==> src/rtl/synch_unit_mt_if.sv <==
// synch_unit_mt_if
//
// Groups the command, completion-strobe and termination-event signals of
// synch_unit_mt. Clock and reset stay plain ports on the unit.
//
// Signals (the _i/_o suffix is as seen from synch_unit_mt):
//   cmd_req_i, cmd_sid_i, cmd_nb_i          accepted command: ID and burst count
//   tcdm_{tx,rx}_synch_req_i/_sid_i         TCDM burst-completion strobes
//   ext_{tx,rx}_synch_req_i/_sid_i          EXT burst-completion strobes
//   trans_status_o                          per-ID busy flags
//   term_o                                  per-ID one-cycle termination pulses
//   term_valid_o, term_sid_o, term_ready_i  termination-event handshake
//   err_o, err_clr_i                        sticky per-ID saturation flags and clear
//
// Modports:
//   master : the DMA control side that issues commands and strobes
//   slave  : synch_unit_mt itself

interface synch_unit_mt_if #(
    parameter int NB_TRANS        = 4,
    parameter int TRANS_SID_WIDTH = 2,
    parameter int CNT_WIDTH       = 10
);

    logic                       cmd_req_i;
    logic [TRANS_SID_WIDTH-1:0] cmd_sid_i;
    logic [CNT_WIDTH-1:0]       cmd_nb_i;

    logic                       tcdm_tx_synch_req_i;
    logic [TRANS_SID_WIDTH-1:0] tcdm_tx_synch_sid_i;
    logic                       tcdm_rx_synch_req_i;
    logic [TRANS_SID_WIDTH-1:0] tcdm_rx_synch_sid_i;

    logic                       ext_tx_synch_req_i;
    logic [TRANS_SID_WIDTH-1:0] ext_tx_synch_sid_i;
    logic                       ext_rx_synch_req_i;
    logic [TRANS_SID_WIDTH-1:0] ext_rx_synch_sid_i;

    logic [NB_TRANS-1:0]        trans_status_o;
    logic [NB_TRANS-1:0]        term_o;

    logic                       term_valid_o;
    logic [TRANS_SID_WIDTH-1:0] term_sid_o;
    logic                       term_ready_i;

    logic [NB_TRANS-1:0]        err_o;
    logic                       err_clr_i;

    modport master (
        output cmd_req_i, cmd_sid_i, cmd_nb_i,
        output tcdm_tx_synch_req_i, tcdm_tx_synch_sid_i,
        output tcdm_rx_synch_req_i, tcdm_rx_synch_sid_i,
        output ext_tx_synch_req_i, ext_tx_synch_sid_i,
        output ext_rx_synch_req_i, ext_rx_synch_sid_i,
        output term_ready_i, err_clr_i,
        input  trans_status_o, term_o, term_valid_o, term_sid_o, err_o
    );

    modport slave (
        input  cmd_req_i, cmd_sid_i, cmd_nb_i,
        input  tcdm_tx_synch_req_i, tcdm_tx_synch_sid_i,
        input  tcdm_rx_synch_req_i, tcdm_rx_synch_sid_i,
        input  ext_tx_synch_req_i, ext_tx_synch_sid_i,
        input  ext_rx_synch_req_i, ext_rx_synch_sid_i,
        input  term_ready_i, err_clr_i,
        output trans_status_o, term_o, term_valid_o, term_sid_o, err_o
    );

endinterface

==> src/rtl/synch_unit_mt.sv <==
// synch_unit_mt
//
// Multi-transfer synchronisation unit for the DMA control path. Each of the
// NB_TRANS transfer IDs owns a TCDM-side and an EXT-side outstanding-burst
// counter. A command adds its burst count to both counters of its ID; each
// completion strobe removes one burst from the matching side. The unit
// reports per-ID busy status, per-ID termination pulses, a handshaked
// termination-event stream and sticky saturation errors.
//
// Ports:
//   clk_i  clock, rising edge
//   rst_i  synchronous active-high reset
//   bus    synch_unit_mt_if.slave (commands, strobes, status, events, errors)

module synch_unit_mt #(
    parameter int NB_TRANS        = 4,
    parameter int TRANS_SID_WIDTH = 2,
    parameter int CNT_WIDTH       = 10
) (
    input  logic            clk_i,
    input  logic            rst_i,
    synch_unit_mt_if.slave  bus
);

    localparam int NW = CNT_WIDTH + 2;

    logic [CNT_WIDTH-1:0]       tcdm_cnt_q [NB_TRANS];
    logic [CNT_WIDTH-1:0]       tcdm_cnt_d [NB_TRANS];
    logic [CNT_WIDTH-1:0]       ext_cnt_q  [NB_TRANS];
    logic [CNT_WIDTH-1:0]       ext_cnt_d  [NB_TRANS];

    logic [NB_TRANS-1:0]        pending;
    logic [NB_TRANS-1:0]        pending_q;
    logic [NB_TRANS-1:0]        term_pulse;

    logic [NB_TRANS-1:0]        term_pend_q;
    logic [NB_TRANS-1:0]        term_pend_d;
    logic [NB_TRANS-1:0]        pop_mask;
    logic                       term_valid;
    logic [TRANS_SID_WIDTH-1:0] term_sid;

    logic [NB_TRANS-1:0]        err_q;
    logic [NB_TRANS-1:0]        err_d;
    logic [NB_TRANS-1:0]        err_new;

    // Returns {saturated, next_count}. The sum is formed two bits wider than
    // the counter: the top bit is the sign (underflow), and because at most
    // two full-scale values are added, the next bit down being set means the
    // result exceeded the counter range (overflow).
    function automatic logic [CNT_WIDTH:0] sat_next(
        input logic [CNT_WIDTH-1:0] cnt,
        input logic [CNT_WIDTH-1:0] add,
        input logic                 dec_a,
        input logic                 dec_b
    );
        logic signed [NW-1:0] sum;
        sum = $signed({2'b00, cnt}) + $signed({2'b00, add})
            - $signed({{(NW-1){1'b0}}, dec_a})
            - $signed({{(NW-1){1'b0}}, dec_b});
        if (sum[NW-1]) begin
            sat_next = {1'b1, {CNT_WIDTH{1'b0}}};
        end else if (sum[CNT_WIDTH]) begin
            sat_next = {1'b1, {CNT_WIDTH{1'b1}}};
        end else begin
            sat_next = {1'b0, sum[CNT_WIDTH-1:0]};
        end
    endfunction

    // Counter update: command, tx and rx hitting one ID in the same cycle are
    // all applied together. IDs that match no tracked index are simply never
    // selected, so out-of-range sids touch no state.
    always_comb begin
        logic [CNT_WIDTH-1:0] add;
        logic [CNT_WIDTH:0]   tcdm_res;
        logic [CNT_WIDTH:0]   ext_res;
        add      = '0;
        tcdm_res = '0;
        ext_res  = '0;
        err_new  = '0;
        for (int i = 0; i < NB_TRANS; i++) begin
            add = (bus.cmd_req_i && (bus.cmd_sid_i == TRANS_SID_WIDTH'(i)))
                ? bus.cmd_nb_i : '0;
            tcdm_res = sat_next(tcdm_cnt_q[i], add,
                bus.tcdm_tx_synch_req_i && (bus.tcdm_tx_synch_sid_i == TRANS_SID_WIDTH'(i)),
                bus.tcdm_rx_synch_req_i && (bus.tcdm_rx_synch_sid_i == TRANS_SID_WIDTH'(i)));
            ext_res = sat_next(ext_cnt_q[i], add,
                bus.ext_tx_synch_req_i && (bus.ext_tx_synch_sid_i == TRANS_SID_WIDTH'(i)),
                bus.ext_rx_synch_req_i && (bus.ext_rx_synch_sid_i == TRANS_SID_WIDTH'(i)));
            tcdm_cnt_d[i] = tcdm_res[CNT_WIDTH-1:0];
            ext_cnt_d[i]  = ext_res[CNT_WIDTH-1:0];
            err_new[i]    = tcdm_res[CNT_WIDTH] | ext_res[CNT_WIDTH];
        end
    end

    always_comb begin
        pending = '0;
        for (int i = 0; i < NB_TRANS; i++) begin
            pending[i] = (tcdm_cnt_q[i] != '0) || (ext_cnt_q[i] != '0);
        end
    end

    assign term_pulse = ~pending & pending_q;

    // Event stream presents the lowest pending ID. Scanning downward lets the
    // last (lowest) set bit win.
    always_comb begin
        term_sid = '0;
        for (int i = NB_TRANS - 1; i >= 0; i--) begin
            if (term_pend_q[i]) begin
                term_sid = TRANS_SID_WIDTH'(i);
            end
        end
    end

    assign term_valid = |term_pend_q;

    // A fresh termination is ORed in after the pop, so a pulse arriving on the
    // edge its bit is consumed keeps the bit set; repeats coalesce.
    always_comb begin
        pop_mask = '0;
        if (term_valid && bus.term_ready_i) begin
            pop_mask[term_sid] = 1'b1;
        end
        term_pend_d = (term_pend_q & ~pop_mask) | term_pulse;
    end

    // A new saturation on an ID beats a same-cycle clear for that ID.
    always_comb begin
        err_d = (bus.err_clr_i ? '0 : err_q) | err_new;
    end

    always_ff @(posedge clk_i) begin
        if (rst_i) begin
            for (int i = 0; i < NB_TRANS; i++) begin
                tcdm_cnt_q[i] <= '0;
                ext_cnt_q[i]  <= '0;
            end
            pending_q   <= '0;
            term_pend_q <= '0;
            err_q       <= '0;
        end else begin
            for (int i = 0; i < NB_TRANS; i++) begin
                tcdm_cnt_q[i] <= tcdm_cnt_d[i];
                ext_cnt_q[i]  <= ext_cnt_d[i];
            end
            pending_q   <= pending;
            term_pend_q <= term_pend_d;
            err_q       <= err_d;
        end
    end

    // Outputs are forced low while reset is asserted so nothing stale is
    // visible before the first reset edge has cleared the registers.
    assign bus.trans_status_o = rst_i ? '0   : (pending | pending_q);
    assign bus.term_o         = rst_i ? '0   : term_pulse;
    assign bus.term_valid_o   = rst_i ? 1'b0 : term_valid;
    assign bus.term_sid_o     = rst_i ? '0   : term_sid;
    assign bus.err_o          = rst_i ? '0   : err_q;

endmodule
==> src/flat_wrapper.sv <==
// flat-port wrapper written by rule: the top's interface ports become plain ports
module synch_unit_mt_flat 
#(
    parameter int NB_TRANS        = 4,
    parameter int TRANS_SID_WIDTH = 2,
    parameter int CNT_WIDTH       = 10
)
  (clk_i, rst_i, bus_cmd_req_i, bus_cmd_sid_i, bus_cmd_nb_i, bus_tcdm_tx_synch_req_i, bus_tcdm_tx_synch_sid_i, bus_tcdm_rx_synch_req_i, bus_tcdm_rx_synch_sid_i, bus_ext_tx_synch_req_i, bus_ext_tx_synch_sid_i, bus_ext_rx_synch_req_i, bus_ext_rx_synch_sid_i, bus_term_ready_i, bus_err_clr_i, bus_trans_status_o, bus_term_o, bus_term_valid_o, bus_term_sid_o, bus_err_o);
  synch_unit_mt_if #(.NB_TRANS(NB_TRANS), .TRANS_SID_WIDTH(TRANS_SID_WIDTH), .CNT_WIDTH(CNT_WIDTH)) bus_i ();
  input  logic clk_i;
  input  logic rst_i;
  input wire logic [$bits(bus_i.cmd_req_i)-1:0] bus_cmd_req_i;
  input wire logic [$bits(bus_i.cmd_sid_i)-1:0] bus_cmd_sid_i;
  input wire logic [$bits(bus_i.cmd_nb_i)-1:0] bus_cmd_nb_i;
  input wire logic [$bits(bus_i.tcdm_tx_synch_req_i)-1:0] bus_tcdm_tx_synch_req_i;
  input wire logic [$bits(bus_i.tcdm_tx_synch_sid_i)-1:0] bus_tcdm_tx_synch_sid_i;
  input wire logic [$bits(bus_i.tcdm_rx_synch_req_i)-1:0] bus_tcdm_rx_synch_req_i;
  input wire logic [$bits(bus_i.tcdm_rx_synch_sid_i)-1:0] bus_tcdm_rx_synch_sid_i;
  input wire logic [$bits(bus_i.ext_tx_synch_req_i)-1:0] bus_ext_tx_synch_req_i;
  input wire logic [$bits(bus_i.ext_tx_synch_sid_i)-1:0] bus_ext_tx_synch_sid_i;
  input wire logic [$bits(bus_i.ext_rx_synch_req_i)-1:0] bus_ext_rx_synch_req_i;
  input wire logic [$bits(bus_i.ext_rx_synch_sid_i)-1:0] bus_ext_rx_synch_sid_i;
  input wire logic [$bits(bus_i.term_ready_i)-1:0] bus_term_ready_i;
  input wire logic [$bits(bus_i.err_clr_i)-1:0] bus_err_clr_i;
  output wire logic [$bits(bus_i.trans_status_o)-1:0] bus_trans_status_o;
  output wire logic [$bits(bus_i.term_o)-1:0] bus_term_o;
  output wire logic [$bits(bus_i.term_valid_o)-1:0] bus_term_valid_o;
  output wire logic [$bits(bus_i.term_sid_o)-1:0] bus_term_sid_o;
  output wire logic [$bits(bus_i.err_o)-1:0] bus_err_o;
  assign bus_i.cmd_req_i = bus_cmd_req_i;
  assign bus_i.cmd_sid_i = bus_cmd_sid_i;
  assign bus_i.cmd_nb_i = bus_cmd_nb_i;
  assign bus_i.tcdm_tx_synch_req_i = bus_tcdm_tx_synch_req_i;
  assign bus_i.tcdm_tx_synch_sid_i = bus_tcdm_tx_synch_sid_i;
  assign bus_i.tcdm_rx_synch_req_i = bus_tcdm_rx_synch_req_i;
  assign bus_i.tcdm_rx_synch_sid_i = bus_tcdm_rx_synch_sid_i;
  assign bus_i.ext_tx_synch_req_i = bus_ext_tx_synch_req_i;
  assign bus_i.ext_tx_synch_sid_i = bus_ext_tx_synch_sid_i;
  assign bus_i.ext_rx_synch_req_i = bus_ext_rx_synch_req_i;
  assign bus_i.ext_rx_synch_sid_i = bus_ext_rx_synch_sid_i;
  assign bus_i.term_ready_i = bus_term_ready_i;
  assign bus_i.err_clr_i = bus_err_clr_i;
  assign bus_trans_status_o = bus_i.trans_status_o;
  assign bus_term_o = bus_i.term_o;
  assign bus_term_valid_o = bus_i.term_valid_o;
  assign bus_term_sid_o = bus_i.term_sid_o;
  assign bus_err_o = bus_i.err_o;
  synch_unit_mt #(.NB_TRANS(NB_TRANS), .TRANS_SID_WIDTH(TRANS_SID_WIDTH), .CNT_WIDTH(CNT_WIDTH)) u_core (.clk_i(clk_i), .rst_i(rst_i), .bus(bus_i));
endmodule
==> config.mk <==
export PLATFORM = ihp-sg13g2
export DESIGN_NAME = synch_unit_mt_flat
export DESIGN_NICKNAME = d
export VERILOG_FILES = /design/src/rtl/synch_unit_mt_if.sv /design/src/rtl/synch_unit_mt.sv /design/src/flat_wrapper.sv
export SDC_FILE = /design/constraint.sdc
export NUM_CORES = 1
export LEC_CHECK = 0
export BUFFER_PORTS_ARGS = -buffer_cell sg13g2_buf_2
export CAP_MARGIN = 20
export CORE_MARGIN = 25
export CORE_UTILIZATION = 38
export CTS_CLUSTER_DIAMETER = 50
export DETAILED_ROUTE_END_ITERATION = 8
export MAX_ROUTING_LAYER = Metal4
export SLEW_MARGIN = 20
export SYNTH_ARGS = -nofsm -noshare
export SYNTH_HDL_FRONTEND = slang
export SYNTH_SLANG_ARGS = --single-unit
==> constraint.sdc <==
create_clock -name clk_i -period 2.5 [get_ports clk_i]
set_input_delay 0.5 -clock clk_i [delete_from_list [all_inputs] [get_ports clk_i]]
set_output_delay 0.5 -clock clk_i [all_outputs]
set_load 0.02 [all_outputs]
# [Word level (Yosys, flattened, before mapping)]
# Memories as Yosys holds them, arrays and structs flattened.
# Index checks and enable logic that the tools add are counted.
[totals] reg_bits=12 latchBits=0 mem_bits_rw=80 romBits=0 input_bits=29 output_inout_bits=15 n_memories=2
[classes] addsub=24 n_mul=0 div_mod_pow=0 n_lt_le_gt_ge=2 eq_ne=15 shift=0 n_mux=44 n_bitwise=19 n_reduce_logical=40
[mem_list] name="u_core.ext_cnt_q" words=4 width=10 read_ports=4 rd_ports_with_merged_regs=0 write_ports=4 line="synch_unit_mt.sv:29" source="logic [CNT_WIDTH-1:0] ext_cnt_q [NB_TRANS];"
[mem_list] name="u_core.tcdm_cnt_q" words=4 width=10 read_ports=4 rd_ports_with_merged_regs=0 write_ports=4 line="synch_unit_mt.sv:27" source="logic [CNT_WIDTH-1:0] tcdm_cnt_q [NB_TRANS];"
[ops] op="12-bit by 2-bit subtractor with 12-bit output" count=16
[ops] op="11-bit 2-to-1 mux" count=16
[ops] op="10-bit 2-to-1 mux" count=12
[ops] op="10-bit by 10-bit adder with 11-bit output" count=8
[ops] op="10-bit nonzero test" count=8
[ops] op="1-bit logical AND" count=22
[ops] op="2-bit == test (second input constant)" count=10
[ops] op="4-bit 2-to-1 mux" count=5
[ops] op="1-bit OR" count=12
[ops] op="4-bit OR" count=3
[ops] op="2-bit by 1-bit == test with 1-bit output (second input constant)" count=5
[ops] op="2-bit logical NOT" count=5
[ops] op="2-bit 2-to-1 mux" count=5
[ops] op="4-bit AND" count=2
[ops] op="4-bit inverter" count=2
[ops] op="1-bit 2-to-1 mux" count=5
[ops] op="1-bit logical OR" count=4
[ops] op="4-bit OR reduction" count=1
[ops] op="2-bit by 3-bit < comparator with 1-bit output (second input constant)" count=1
[ops] op="1-bit demux with 2-bit select" count=1
[ops] op="2-bit by 1-bit >= comparator with 1-bit output (second input constant)" count=1

# [Longest topological paths before layout]
# Gate-level depths: netlist (run 1).
[logic_depth] word_depth=12 depth_mapped=19 ltp_nobuf=11

# [Worst setup path after synthesis (run 1)]
# No wires, ideal clock.
[synth_path] path_type="input to register" from="input port bus_cmd_sid_i[0]" to="register u_core.err_q[3]" setup_time_ns=0.126 arrival_ns=2.304 t_required_ns=2.374 slack_ns=0.070 cell_stages=16 n_path_buf=5 cell_sequence="buf_8 > buf_16 > nand4_1 > xor2_1 > mux2_1 > o21ai_1 > buf_4 > and2_1 > buf_8 > o21ai_1 > buf_4 > nor4_2 > and2_1 > o21ai_1 > nor4_1 > a21oi_1"
[synth_via] elab_chain_len=10 word_cells_on_any_way=15 cone_classes="add/sub: 6; eq/ne: 1; mux: 5; bitwise: 2; reduce/logical: 1"
[synth_rtl] item="from (decl)" line="flat_wrapper.sv:13" source="input wire logic [$bits(bus_i.cmd_sid_i)-1:0] bus_cmd_sid_i;"
[synth_rtl] item="2-bit == test *" line="synch_unit_mt.sv:81" source="add = (bus.cmd_req_i && (bus.cmd_sid_i == TRANS_SID_WIDTH'(i)))"
[synth_rtl] item="1-bit logical AND *" line="synch_unit_mt.sv:81"
[synth_rtl] item="10-bit 2-to-1 mux *" line="synch_unit_mt.sv:82" source="? bus.cmd_nb_i : '0;"
[synth_rtl] item="10-bit by 10-bit adder with 11-bit output" line="synch_unit_mt.sv:57" source="sum = $signed({2'b00, cnt}) + $signed({2'b00, add})"
[synth_rtl] item="12-bit by 2-bit subtractor with 12-bit output" line="synch_unit_mt.sv:58" source="- $signed({{(NW-1){1'b0}}, dec_a})"
[synth_rtl] item="12-bit by 2-bit subtractor with 12-bit output" line="synch_unit_mt.sv:59" source="- $signed({{(NW-1){1'b0}}, dec_b});"
[synth_rtl] item="11-bit 2-to-1 mux" line="synch_unit_mt.sv:62" source="end else if (sum[CNT_WIDTH]) begin"
[synth_rtl] item="11-bit 2-to-1 mux" line="synch_unit_mt.sv:60" source="if (sum[NW-1]) begin"
[synth_rtl] item="1-bit OR *" line="synch_unit_mt.sv:91" source="err_new[i] = tcdm_res[CNT_WIDTH] | ext_res[CNT_WIDTH];"
[synth_rtl] item="4-bit OR *" line="synch_unit_mt.sv:129" source="err_d = (bus.err_clr_i ? '0 : err_q) | err_new;"
[synth_rtl] item="to (signal assigned)" line="synch_unit_mt.sv:148" source="err_q <= err_d;"
[synth_rtl] item="to (decl)" line="synch_unit_mt.sv:42" source="logic [NB_TRANS-1:0] err_q;"
# Every way passes the cells marked *; elsewhere a longest branch is shown, timed or not.
# A chain may end at the register's enable or synchronous reset.

==> metrics.csv, run 1 <==
metric,value,unit
status,"complete, but fails checks",
violations,fanout limit,
p_sw,2.28,mW
grt_max_degree,17,
crit_path_end_kind,register,
slew_headroom,0.867,
drv_slew,0,
power_frac_seq,0.399,
place_area,0.0243,mm^2
diodes,0,
cts_root_buf,buf_8,
cp_num_buf_inv,6,
cts.hold.buffers_added,0,
numCtsBuffers,17,
dieArea,0.0881,mm^2
finalCriticalPeriod,2.40,ns
grt_overflow,0,
rsz0062_at_grt,false,
syn_area,0.0231,mm^2
holdWs,0.332,ns
finalPower,6.81,mW
insertion_delay,0.31,ns
grt_pass1_vias,13300,
max_stage_delay,0.23,ns
drc,0,
ios,44,
cp.arrival,2.58,ns
syn_area_per_cell,11.9,um^2
fmax,0.417,GHz
ir_worst_vdd,5.53,mV
cp.required,2.69,ns
fin_nets,2196,
critPathKind,in -> reg,
crit_family,buffers and inverters,
track_usage,0.110,
die_width,297,um
synth-main-ff-cell,dfrbpq_1,
cts_tree,done,
area_growth,8.41,%
worstPathMaxFanout,8,
ff2ff_path_depth,15,
setup_slack,0.103,ns
gp_congestion,0.635,
switching_share,0.335,
yosys_warnings,1,
viasPerCell,6.35,
crit_path_start_kind,input pin,
hold_class,reg -> reg,
pwr-share-comb,0.384,
cts_sinks,92,
dpl.hpwl,44200,um
drive_above_1_share,0.0701,
setup_tns,0,ns
finalClockSkew,0.00490,ns
p_per_area,271,mW/mm^2
max_cap_violations,0,
yosysSeqAreaShare,0.195,
drv_fanout,1,
wl_per_cell,24.8,um
ctsLongestPathBuffers,2,
initialDrtViolationCount,1110,
wirelength,53800,um
fin_area,0.0251,mm^2
rows,64,
whs_path_depth,2,
cp.depth,17,
intPower,4.53,mW
synth.distinct_cells,39,
antenna_found_initial,0,
ys_ff_latch,92,
drtAntennaViolNets,0,
finalSetupViolCount,0,
fin_crit_sh,0.959,
clk_pin_slew,0.03,ns
p_clk_frac,0.217,
coreArea,0.0596,mm^2
fp.dieH,297,um
finalHoldViolations,0,
io_buffers,43,
vias,13800,
first_pass_iters,4,
crit_path_cell_trace,"buf_2, buf_4, buf_1, nor2b_2, nand2b_1, a221oi_1, o21ai_1, o21ai_1, nand3_1, buf_1, nor3_2, o21ai_1, buf_2, nor3_1, or2_1, buf_1, a21oi_1",
htreeDepth,4,
initial_utilization,0.388,
crit_slowest_cell,nor2b_2,
grt_pass1_wl,84900,um
leakage,2250,nW
synth_cells,1937,
post-place-ws,-0.265,ns
worst-slew-pin-transition,0.333,ns
tap-cell-count,0,
synth_stat cells (43+ instances only):
cell type,n,area share
dfrbpq_1,92,0.19
nor4_1,52,0.024
o21ai_1,123,0.048
a221oi_1,64,0.040
xnor2_1,137,0.086
and2_1,58,0.023
buf_1,137,0.043
nand3_1,93,0.036
buf_2,84,0.033
a21oi_1,159,0.062
nor2_1,193,0.061
a21o_1,43,0.024
nand2_1,153,0.048
nor3_1,74,0.029
inv_1,56,0.013
cell usage in the layout (no fill, tap or decap), types with 4 or more instances in the layout:
master	n
nor4_2	4
buf_1	298
inv_1	60
nand4_1	26
nor3_1	74
nand3_1	93
nor2_1	193
a22oi_1	35
a21oi_1	159
and2_1	58
a21oi_2	7
buf_2	73
tiehi	92
and3_1	34
buf_8	17
nand2_2	4
or3_1	19
nand2_1	153
o21ai_1	123
buf_4	12
nor3_2	6
nor4_1	52
nor2_2	6
dfrbpq_1	92
or4_1	21
and4_1	12
a221oi_1	64
or2_1	35
nand2b_1	39
nand3b_1	14
nor2b_1	38
mux2_1	20
xor2_1	33
buf_16	16
a21o_1	43
xnor2_1	137
state kept, by name (all words and copies together), names as in the netlist:
register	count
u_core.term_pend_q	4
u_core.pending_q	4
u_core.ext_cnt_q	40
u_core.err_q	4
u_core.tcdm_cnt_q	40
repair_timing:
| action | CTS | global route |
|---|---|---|
| hold endpoints to repair | 0 | 0 |
| setup endpoints to repair | 0 | 19 |
| setup buffers | 0 | 1 |
| gates resized for setup | 0 | 1 |
tightest hold or removal path: cells and delay by family, from the launching register on:
kind	cells	cell delay [ns]
simple gates	2	0.10
flops	1	0.20
layout make-up:
class	count	area [um^2]
tie	92	668
sequential	92	4510
inverter	60	337
clock buffer	17	749
timing repair buffer	399	3380
multi-input combinational	1505	15400
clock inverter	4	21.8
fill	3843	34500
per-layer routing:
metal   part of all wire  global-route usage  routed length, um  up-vias
Metal3              0.45               0.128              24000      462
Metal2              0.50               0.193              26900     6228
Metal4             0.052             0.00391               2810        0
Metal1                 -                   -                  -     7081
Metal5                 0                   -                  0        -
power by group through the flow:
| stage | sequential [mW] | combinational, mW | clock [mW] |
|---|---|---|---|
| after floorplan | 2.48 | 2.24 | 0 |
| after global placement | 2.72 | 2.53 | 0 |
| after detailed placement | 2.73 | 2.58 | 0 |
| after CTS | 2.71 | 2.59 | 1.51 |
| after global routing | 2.75 | 2.90 | 1.57 |
| final | 2.72 | 2.61 | 1.48 |
stage by stage:
| stage | instances | utilization |
|---|---|---|
| 3_3_place_gp | 2146 | 0.408 |
| 5_1_grt | 2169 | 0.421 |
| 4_1_cts | 2168 | 0.421 |
| 3_5_place_dp | 2147 | 0.408 |
| 6_report | 2169 | 0.421 |
| 2_1_floorplan | 2028 | - |
final timing paths:
path	start	to	slack, ns
worst max-delay path	bus_cmd_nb_i[3]	u_core.tcdm_cnt_q[1][8]	0.10
worst min-delay path	u_core.term_pend_q[1]	u_core.term_pend_q[1]	0.33
worst max register to register	u_core.tcdm_cnt_q[0][2]	u_core.tcdm_cnt_q[0][1]	0.22
worst min register to register	u_core.term_pend_q[1]	u_core.term_pend_q[1]	0.33
logic make-up (layout without fill, tap and decap cells):
family / count (synthesis) / count (layout) / synth area share
compound gates: 431 / 431 / 0.195
xor+xnor: 170 / 170 / 0.107
buf+inv: 339 / 480 / 0.138
flops: 92 / 92 / 0.195
mux: 20 / 20 / 0.0157
other cells: 1 / 92 / 0.000314
simple gates: 884 / 884 / 0.349
Note: power is estimated with default switching activity, not from simulation.
==> run 2, diff against run 1 <==
--- a/config.mk
+++ b/config.mk
@@ -6,7 +6,8 @@
 export NUM_CORES = 1
 export LEC_CHECK = 0
 export BUFFER_PORTS_ARGS = -buffer_cell sg13g2_buf_2
-export CAP_MARGIN = 20
+export CAP_MARGIN = 30
+export CORE_ASPECT_RATIO = 1.5
 export CORE_MARGIN = 25
 export CORE_UTILIZATION = 38
 export CTS_CLUSTER_DIAMETER = 50
==> metrics.csv, run 2 (same netlist as run 1, synthesis figures left out) <==
metric,value,unit,change
wl_per_cell,25.6,um,was 24.8 um
vias,14600,,"was 13,800"
diodes,0,,unchanged
cts_tree,done,,unchanged
p_clk_frac,0.219,,was 0.217
die_width,251,um,was 297 um
p_per_area,269,mW/mm^2,was 271 mW/mm^2
tap-cell-count,0,,unchanged
wirelength,57100,um,"was 53,800 um"
metal2_length,30500,um,"was 26,900 um"
fin_crit_sh,0.969,,was 0.959
max_stage_delay,0.22,ns,was 0.23 ns
drv_fanout,1,,unchanged
crit_slowest_cell,a221oi_1,,was nor2b_2
leakage,2220,nW,was 2250 nW
setup_slack,0.0781,ns,was 0.103 ns
crit_path_end_kind,register,,unchanged
worstPathMaxFanout,8,,unchanged
hold_class,reg -> reg,,unchanged
viasPerCell,6.55,,was 6.35
first_pass_iters,5,,was 4
critPathKind,in -> reg,,unchanged
coreArea,0.0599,mm^2,was 0.0596 mm^2
finalCriticalPeriod,2.42,ns,was 2.40 ns
final_common_cell,buf_1,,unchanged
grt_overflow,0,,unchanged
finalClockSkew,0.00312,ns,was 0.00490 ns
fin_nets,2254,,"was 2,196"
area_growth,10.9,%,was 8.41%
drtAntennaViolNets,0,,unchanged
cts_root_buf,buf_16,,was buf_8
dpl.hpwl,47200,um,"was 44,200 um"
ctsLongestPathBuffers,2,,unchanged
grt_pass1_wl,88200,um,"was 84,900 um"
cp.required,2.59,ns,was 2.69 ns
clk_pin_slew,0.03,ns,about the same
path_common_cell,buf_1,,
grt_max_degree,17,,unchanged
p_sw,2.31,mW,was 2.28 mW
antenna_found_initial,0,,unchanged
intPower,4.58,mW,was 4.53 mW
reg_top3,"u_core.ext_cnt_q x40, u_core.tcdm_cnt_q x40",,unchanged
slew_headroom,0.877,,was 0.867
cp.arrival,2.52,ns,was 2.58 ns
io_buffers,43,,unchanged
ff2ff_path_depth,14,,was 15
track_usage,0.117,,was 0.110
crit_path_cell_trace,"buf_2, buf_8, buf_4, buf_2, a221oi_1, buf_1, or3_1, buf_1, a22oi_1, nand2b_1, mux2_1, and4_1, nor3_2, buf_1, and2_1, nor3_2, a21oi_1",,"was buf_2, buf_4, buf_1, nor2b_2, nand2b_1, a221oi_1, o21ai_1, o21ai_1, nand3_1, buf_1, nor3_2, o21ai_1, buf_2, nor3_1, or2_1, buf_1, a21oi_1"
drc,0,,unchanged
wl_metal3,21100,um,"was 24,000 um"
power_frac_seq,0.394,,was 0.399
crit_path_start_kind,input pin,,unchanged
numCtsBuffers,17,,unchanged
min_from,u_core.term_pend_q[1],,unchanged
dp.cells,2193,,"was 2,147"
rr_endpoint,u_core.err_q[1],,was u_core.tcdm_cnt_q[0][1]
worst-slew-pin-transition,0.309,ns,was 0.333 ns
ir_worst_vdd,4.73,mV,was 5.53 mV
max_cap_violations,0,,unchanged
switching_share,0.335,,about the same
reg2reg_from,u_core.tcdm_cnt_q[1][1],,was u_core.tcdm_cnt_q[0][2]
ios,44,,unchanged
htreeDepth,4,,unchanged
drv_slew,0,,unchanged
insertion_delay,0.23,ns,was 0.31 ns
gp_congestion,0.623,,was 0.635
initial_utilization,0.386,,was 0.388
fp.dieH,352,um,was 297 um
drive_above_1_share,0.0781,,was 0.0701
layout_common_cells,"337 x buf_1, 193 x nor2_1, 158 x a21oi_1, 153 x nand2_1, 137 x xnor2_1",,"was 298 x buf_1, 193 x nor2_1, 159 x a21oi_1, 153 x nand2_1, 137 x xnor2_1"
final_cells,2227,,"was 2,169"
initialDrtViolationCount,1142,,"was 1,110"
grt_pass1_vias,13300,,about the same
pwr-share-comb,0.387,,was 0.384
post-place-ws,-0.237,ns,was -0.265 ns
reg2reg_slack,0.25,ns,was 0.22 ns
whs_path_depth,2,,unchanged
cts.hold.buffers_added,0,,unchanged
cts_sinks,92,,unchanged
violations,fanout limit,,unchanged
routed-wl-metal4,5460,um,was 2810 um
hold_path_end,u_core.term_pend_q[1],,unchanged
nFillCells,3926,,"was 3,843"
finalSetupViolCount,0,,unchanged
status,"complete, but fails checks",,unchanged
rows,79,,was 64
finalHoldViolations,0,,unchanged
fmax,0.413,GHz,was 0.417 GHz
dieArea,0.0886,mm^2,was 0.0881 mm^2
-- run 2: cell count changes in the layout (fill, tap and decap cells not counted), sizes merged --
cell and delta:
buf +58
-- run 2: layer usage --
layer,up-vias,track usage,share of wire
Metal2,6609,0.234,0.53
Metal5,-,-,0
Metal3,765,0.112,0.37
Metal4,0,0.00711,0.096
Metal1,7210,-,-
-- run 2: repair_timing --
action                                  CTS  global route
endpoints found under the setup margin    0            69
resized for setup                         0             9
setup buffers                             0            13
-- run 2: worst max-delay path by stage --
stage / start / end / cells after the start
2_1_floorplan: bus_cmd_sid_i[0] / u_core.err_q[3] / 16
3_3_place_gp: bus_cmd_nb_i[0] / u_core.ext_cnt_q[3][4] / 15
3_5_place_dp: bus_cmd_nb_i[1] / u_core.ext_cnt_q[3][4] / 16
4_1_cts: bus_cmd_nb_i[1] / u_core.ext_cnt_q[3][4] / 16
5_1_grt: bus_cmd_nb_i[0] / u_core.ext_cnt_q[3][4] / 16
6_report: bus_cmd_nb_i[1] / u_core.ext_cnt_q[1][4] / 17
-- run 2: critical path: cells and delay by family --
family	cells	cell delay, ns
buf+inv	7	0.63
simple gates	6	0.80
mux	1	0.17
compound gates	3	0.41
-- run 2: final cells by class --
| cell class | instances | area [um^2] | area share |
|---|---|---|---|
| multi-input cells | 1505 | 15400 | 0.602 |
| flip-flops and latches | 92 | 4510 | 0.176 |
| repair buffers | 457 | 3910 | 0.152 |
| clock buffers | 17 | 771 | 0.0300 |
| tie cells | 92 | 668 | 0.0260 |
| inverters | 60 | 337 | 0.0132 |
| clock inverters | 4 | 21.8 | 0.000848 |
-- run 2: power groups by stage --
stage | clock [mW] | sequential, mW | combinational, mW
floorplan | 0 | 2.48 | 2.24
global placement | 0 | 2.73 | 2.53
detailed placement | 0 | 2.73 | 2.59
CTS | 1.53 | 2.72 | 2.62
global route | 1.59 | 2.76 | 2.94
finish | 1.51 | 2.72 | 2.67
-- run 2: stage by stage --
step           TNS (ns)   util  power (mW)  instance area [um^2]  hold WS (ns)
2_1_floorplan         0      -        4.72                 23800         0.295
3_3_place_gp      -1.77  0.413        5.26                 24700         0.313
3_5_place_dp     -12.92  0.413        5.33                 24700         0.321
4_1_cts               0  0.426        6.87                 25500         0.330
5_1_grt         -0.0132  0.428        7.29                 25700         0.357
6_report              0  0.428        6.90                 25700         0.332
==> run 3, diff against run 2 <==
--- a/config.mk
+++ b/config.mk
@@ -9,7 +9,7 @@
 export CAP_MARGIN = 30
 export CORE_ASPECT_RATIO = 1.5
 export CORE_MARGIN = 25
-export CORE_UTILIZATION = 38
+export CORE_UTILIZATION = 45
 export CTS_CLUSTER_DIAMETER = 50
 export DETAILED_ROUTE_END_ITERATION = 8
 export MAX_ROUTING_LAYER = Metal4
==> metrics.csv, run 3 (same netlist as run 1, synthesis figures left out) <==
metric,value,unit,change
fp.dieH,328,um,was 352 um
drtAntennaViolNets,0,,unchanged
grt_pass1_vias,13300,,about the same
cp.required,2.68,ns,was 2.59 ns
dieArea,0.0771,mm^2,was 0.0886 mm^2
drv_fanout,1,,unchanged
wirelength,56900,um,"was 57,100 um"
finalCriticalPeriod,2.33,ns,was 2.42 ns
ctsLongestPathBuffers,2,,unchanged
fin_nets,2233,,"was 2,254"
cts_tree,done,,unchanged
slew_headroom,0.817,,was 0.877
vias,14400,,"was 14,600"
crit_family,simple AND/OR/NAND/NOR gates,,unchanged
ios,44,,unchanged
clk_pin_slew,0.03,ns,about the same
final_util,0.501,,was 0.428
cp.arrival,2.51,ns,was 2.52 ns
path_common_cell,buf_2,,was buf_1
coreArea,0.0509,mm^2,was 0.0599 mm^2
intPower,4.54,mW,was 4.58 mW
drc,0,,unchanged
p_sw,2.29,mW,was 2.31 mW
antenna_found_initial,0,,unchanged
final_common_cell,buf_1,,unchanged
cts_root_buf,buf_8,,was buf_16
fin_crit_sh,0.931,,was 0.969
seq_area,0.00451,mm^2,unchanged
rows,73,,was 79
insertion_delay,0.31,ns,was 0.23 ns
numCtsBuffers,17,,unchanged
diodes,0,,unchanged
multi_input_area,0.0154,mm^2,about the same
cts_sinks,92,,unchanged
worst-slew-pin-transition,0.459,ns,was 0.309 ns
drv_slew,0,,unchanged
finalSetupViolCount,0,,unchanged
track_usage,0.136,,was 0.117
cts.hold.buffers_added,0,,unchanged
grt_pass1_wl,89000,um,"was 88,200 um"
setup_slack,0.173,ns,was 0.0781 ns
first_pass_iters,5,,unchanged
setup_tns,0,ns,unchanged
pwr-share-comb,0.385,,was 0.387
initial_utilization,0.455,,was 0.386
p_per_area,268,mW/mm^2,was 269 mW/mm^2
tap-cell-count,0,,unchanged
power_frac_seq,0.399,,was 0.394
fmax,0.430,GHz,was 0.413 GHz
max_cap_violations,0,,unchanged
htreeDepth,4,,unchanged
crit_path_start_kind,input pin,,unchanged
leakage,1680,nW,was 2220 nW
finalPower,6.83,mW,was 6.90 mW
rsz0062_at_grt,false,,
reg_top3,"u_core.ext_cnt_q x40, u_core.tcdm_cnt_q x40",,unchanged
die_width,235,um,was 251 um
area_growth,10.1,%,was 10.9%
crit_slowest_cell,a221oi_1,,unchanged
ir_worst_vdd,5.60,mV,was 4.73 mV
layout_common_cells,"315 x buf_1, 193 x nor2_1, 159 x a21oi_1, 153 x nand2_1, 137 x xnor2_1",,"was 337 x buf_1, 193 x nor2_1, 158 x a21oi_1, 153 x nand2_1, 137 x xnor2_1"
dpl.hpwl,47100,um,"was 47,200 um"
post-place-ws,-0.111,ns,was -0.237 ns
crit_path_end_kind,register,,unchanged
dp.cells,2184,,"was 2,193"
violations,fanout limit,,unchanged
crit_path_cell_trace,"buf_2, nand2b_1, nor2_1, buf_2, and2_1, xnor2_1, nor3_1, nand2_1, nand4_1, a221oi_1, nor3_2, buf_8, a21oi_1",,"was buf_2, buf_8, buf_4, buf_2, a221oi_1, buf_1, or3_1, buf_1, a22oi_1, nand2b_1, mux2_1, and4_1, nor3_2, buf_1, and2_1, nor3_2, a21oi_1"
wl_per_cell,25.8,um,was 25.6 um
worstPathMaxFanout,8,,unchanged
hold_class,reg -> reg,,unchanged
cp_num_buf_inv,3,,was 7
switching_share,0.335,,about the same
io_buffers,43,,unchanged
status,"complete, but fails checks",,unchanged
nFillCells,3184,,"was 3,926"
initialDrtViolationCount,1153,,"was 1,142"
grt_overflow,0,,unchanged
grt_max_degree,17,,unchanged
finalHoldViolations,0,,unchanged
finalClockSkew,0.00652,ns,was 0.00312 ns
p_clk_frac,0.216,,was 0.219
reg2reg_slack,0.21,ns,was 0.25 ns
max_stage_delay,0.28,ns,was 0.22 ns
gp_congestion,0.625,,was 0.623
final_cells,2206,,"was 2,227"
drive_above_1_share,0.0775,,was 0.0781
critPathKind,in -> reg,,unchanged
viasPerCell,6.54,,was 6.55
## run 3: cell count changes in the layout (fill, tap and decap cells not counted), sizes merged
| cell | before | now |
|---|---|---|
| buf | 474 | 453 |
## run 3: worst paths after layout
check             cells past startpoint                    start                 endpoint
hold reg to reg                       2    u_core.term_pend_q[1]    u_core.term_pend_q[1]
setup reg to reg                     14  u_core.tcdm_cnt_q[1][0]  u_core.tcdm_cnt_q[1][1]
hold / removal                        2    u_core.term_pend_q[1]    u_core.term_pend_q[1]
setup / recovery                     13         bus_cmd_sid_i[1]   u_core.ext_cnt_q[0][0]
## run 3: power by group through the flow
stage	sequential [mW]	combinational (mW)	clock, mW
final	2.73	2.63	1.48
after global placement	2.74	2.54	0
after detailed placement	2.74	2.59	0
after global routing	2.77	2.91	1.56
after CTS	2.72	2.61	1.50
after floorplan	2.48	2.24	0
## run 3: area by class of cell
class                   instances  share of cell area
clock inverters                 4            0.000855
multi-input cells            1505               0.606
clock buffers                  17              0.0294
tie cells                      92              0.0262
repair buffers                436               0.148
flip-flops and latches         92               0.177
inverters                      60              0.0132
## run 3: routing by layer
layer / wire, um / global-route usage / part of all wire / vias to the layer above
Metal5: 0 / - / 0 / -
Metal4: 5650 / 0.0126 / 0.099 / 0
Metal3: 19400 / 0.117 / 0.34 / 727
Metal2: 31800 / 0.283 / 0.56 / 6575
Metal1: - / - / - / 7135
## run 3: tightest hold or removal path, stage by stage, from the launching register on
cell and delay (ns):
dfrbpq_1 0.19, nand3_1 0.05, nand2b_1 0.05
## run 3: per-stage QoR
step / cell area, um^2 / hold slack [ns]
4_1_cts: 25500 / 0.327
3_5_place_dp: 24700 / 0.319
3_3_place_gp: 24700 / 0.317
2_1_floorplan: 23800 / 0.295
5_1_grt: 25500 / 0.337
6_report: 25500 / 0.329
## run 3: what timing repair did
item | in CTS | in global routing
endpoints found under the hold margin | 0 | 0
endpoints found under the setup margin | 0 | 2
gates resized for setup | 0 | 0
setup buffers | 0 | 1
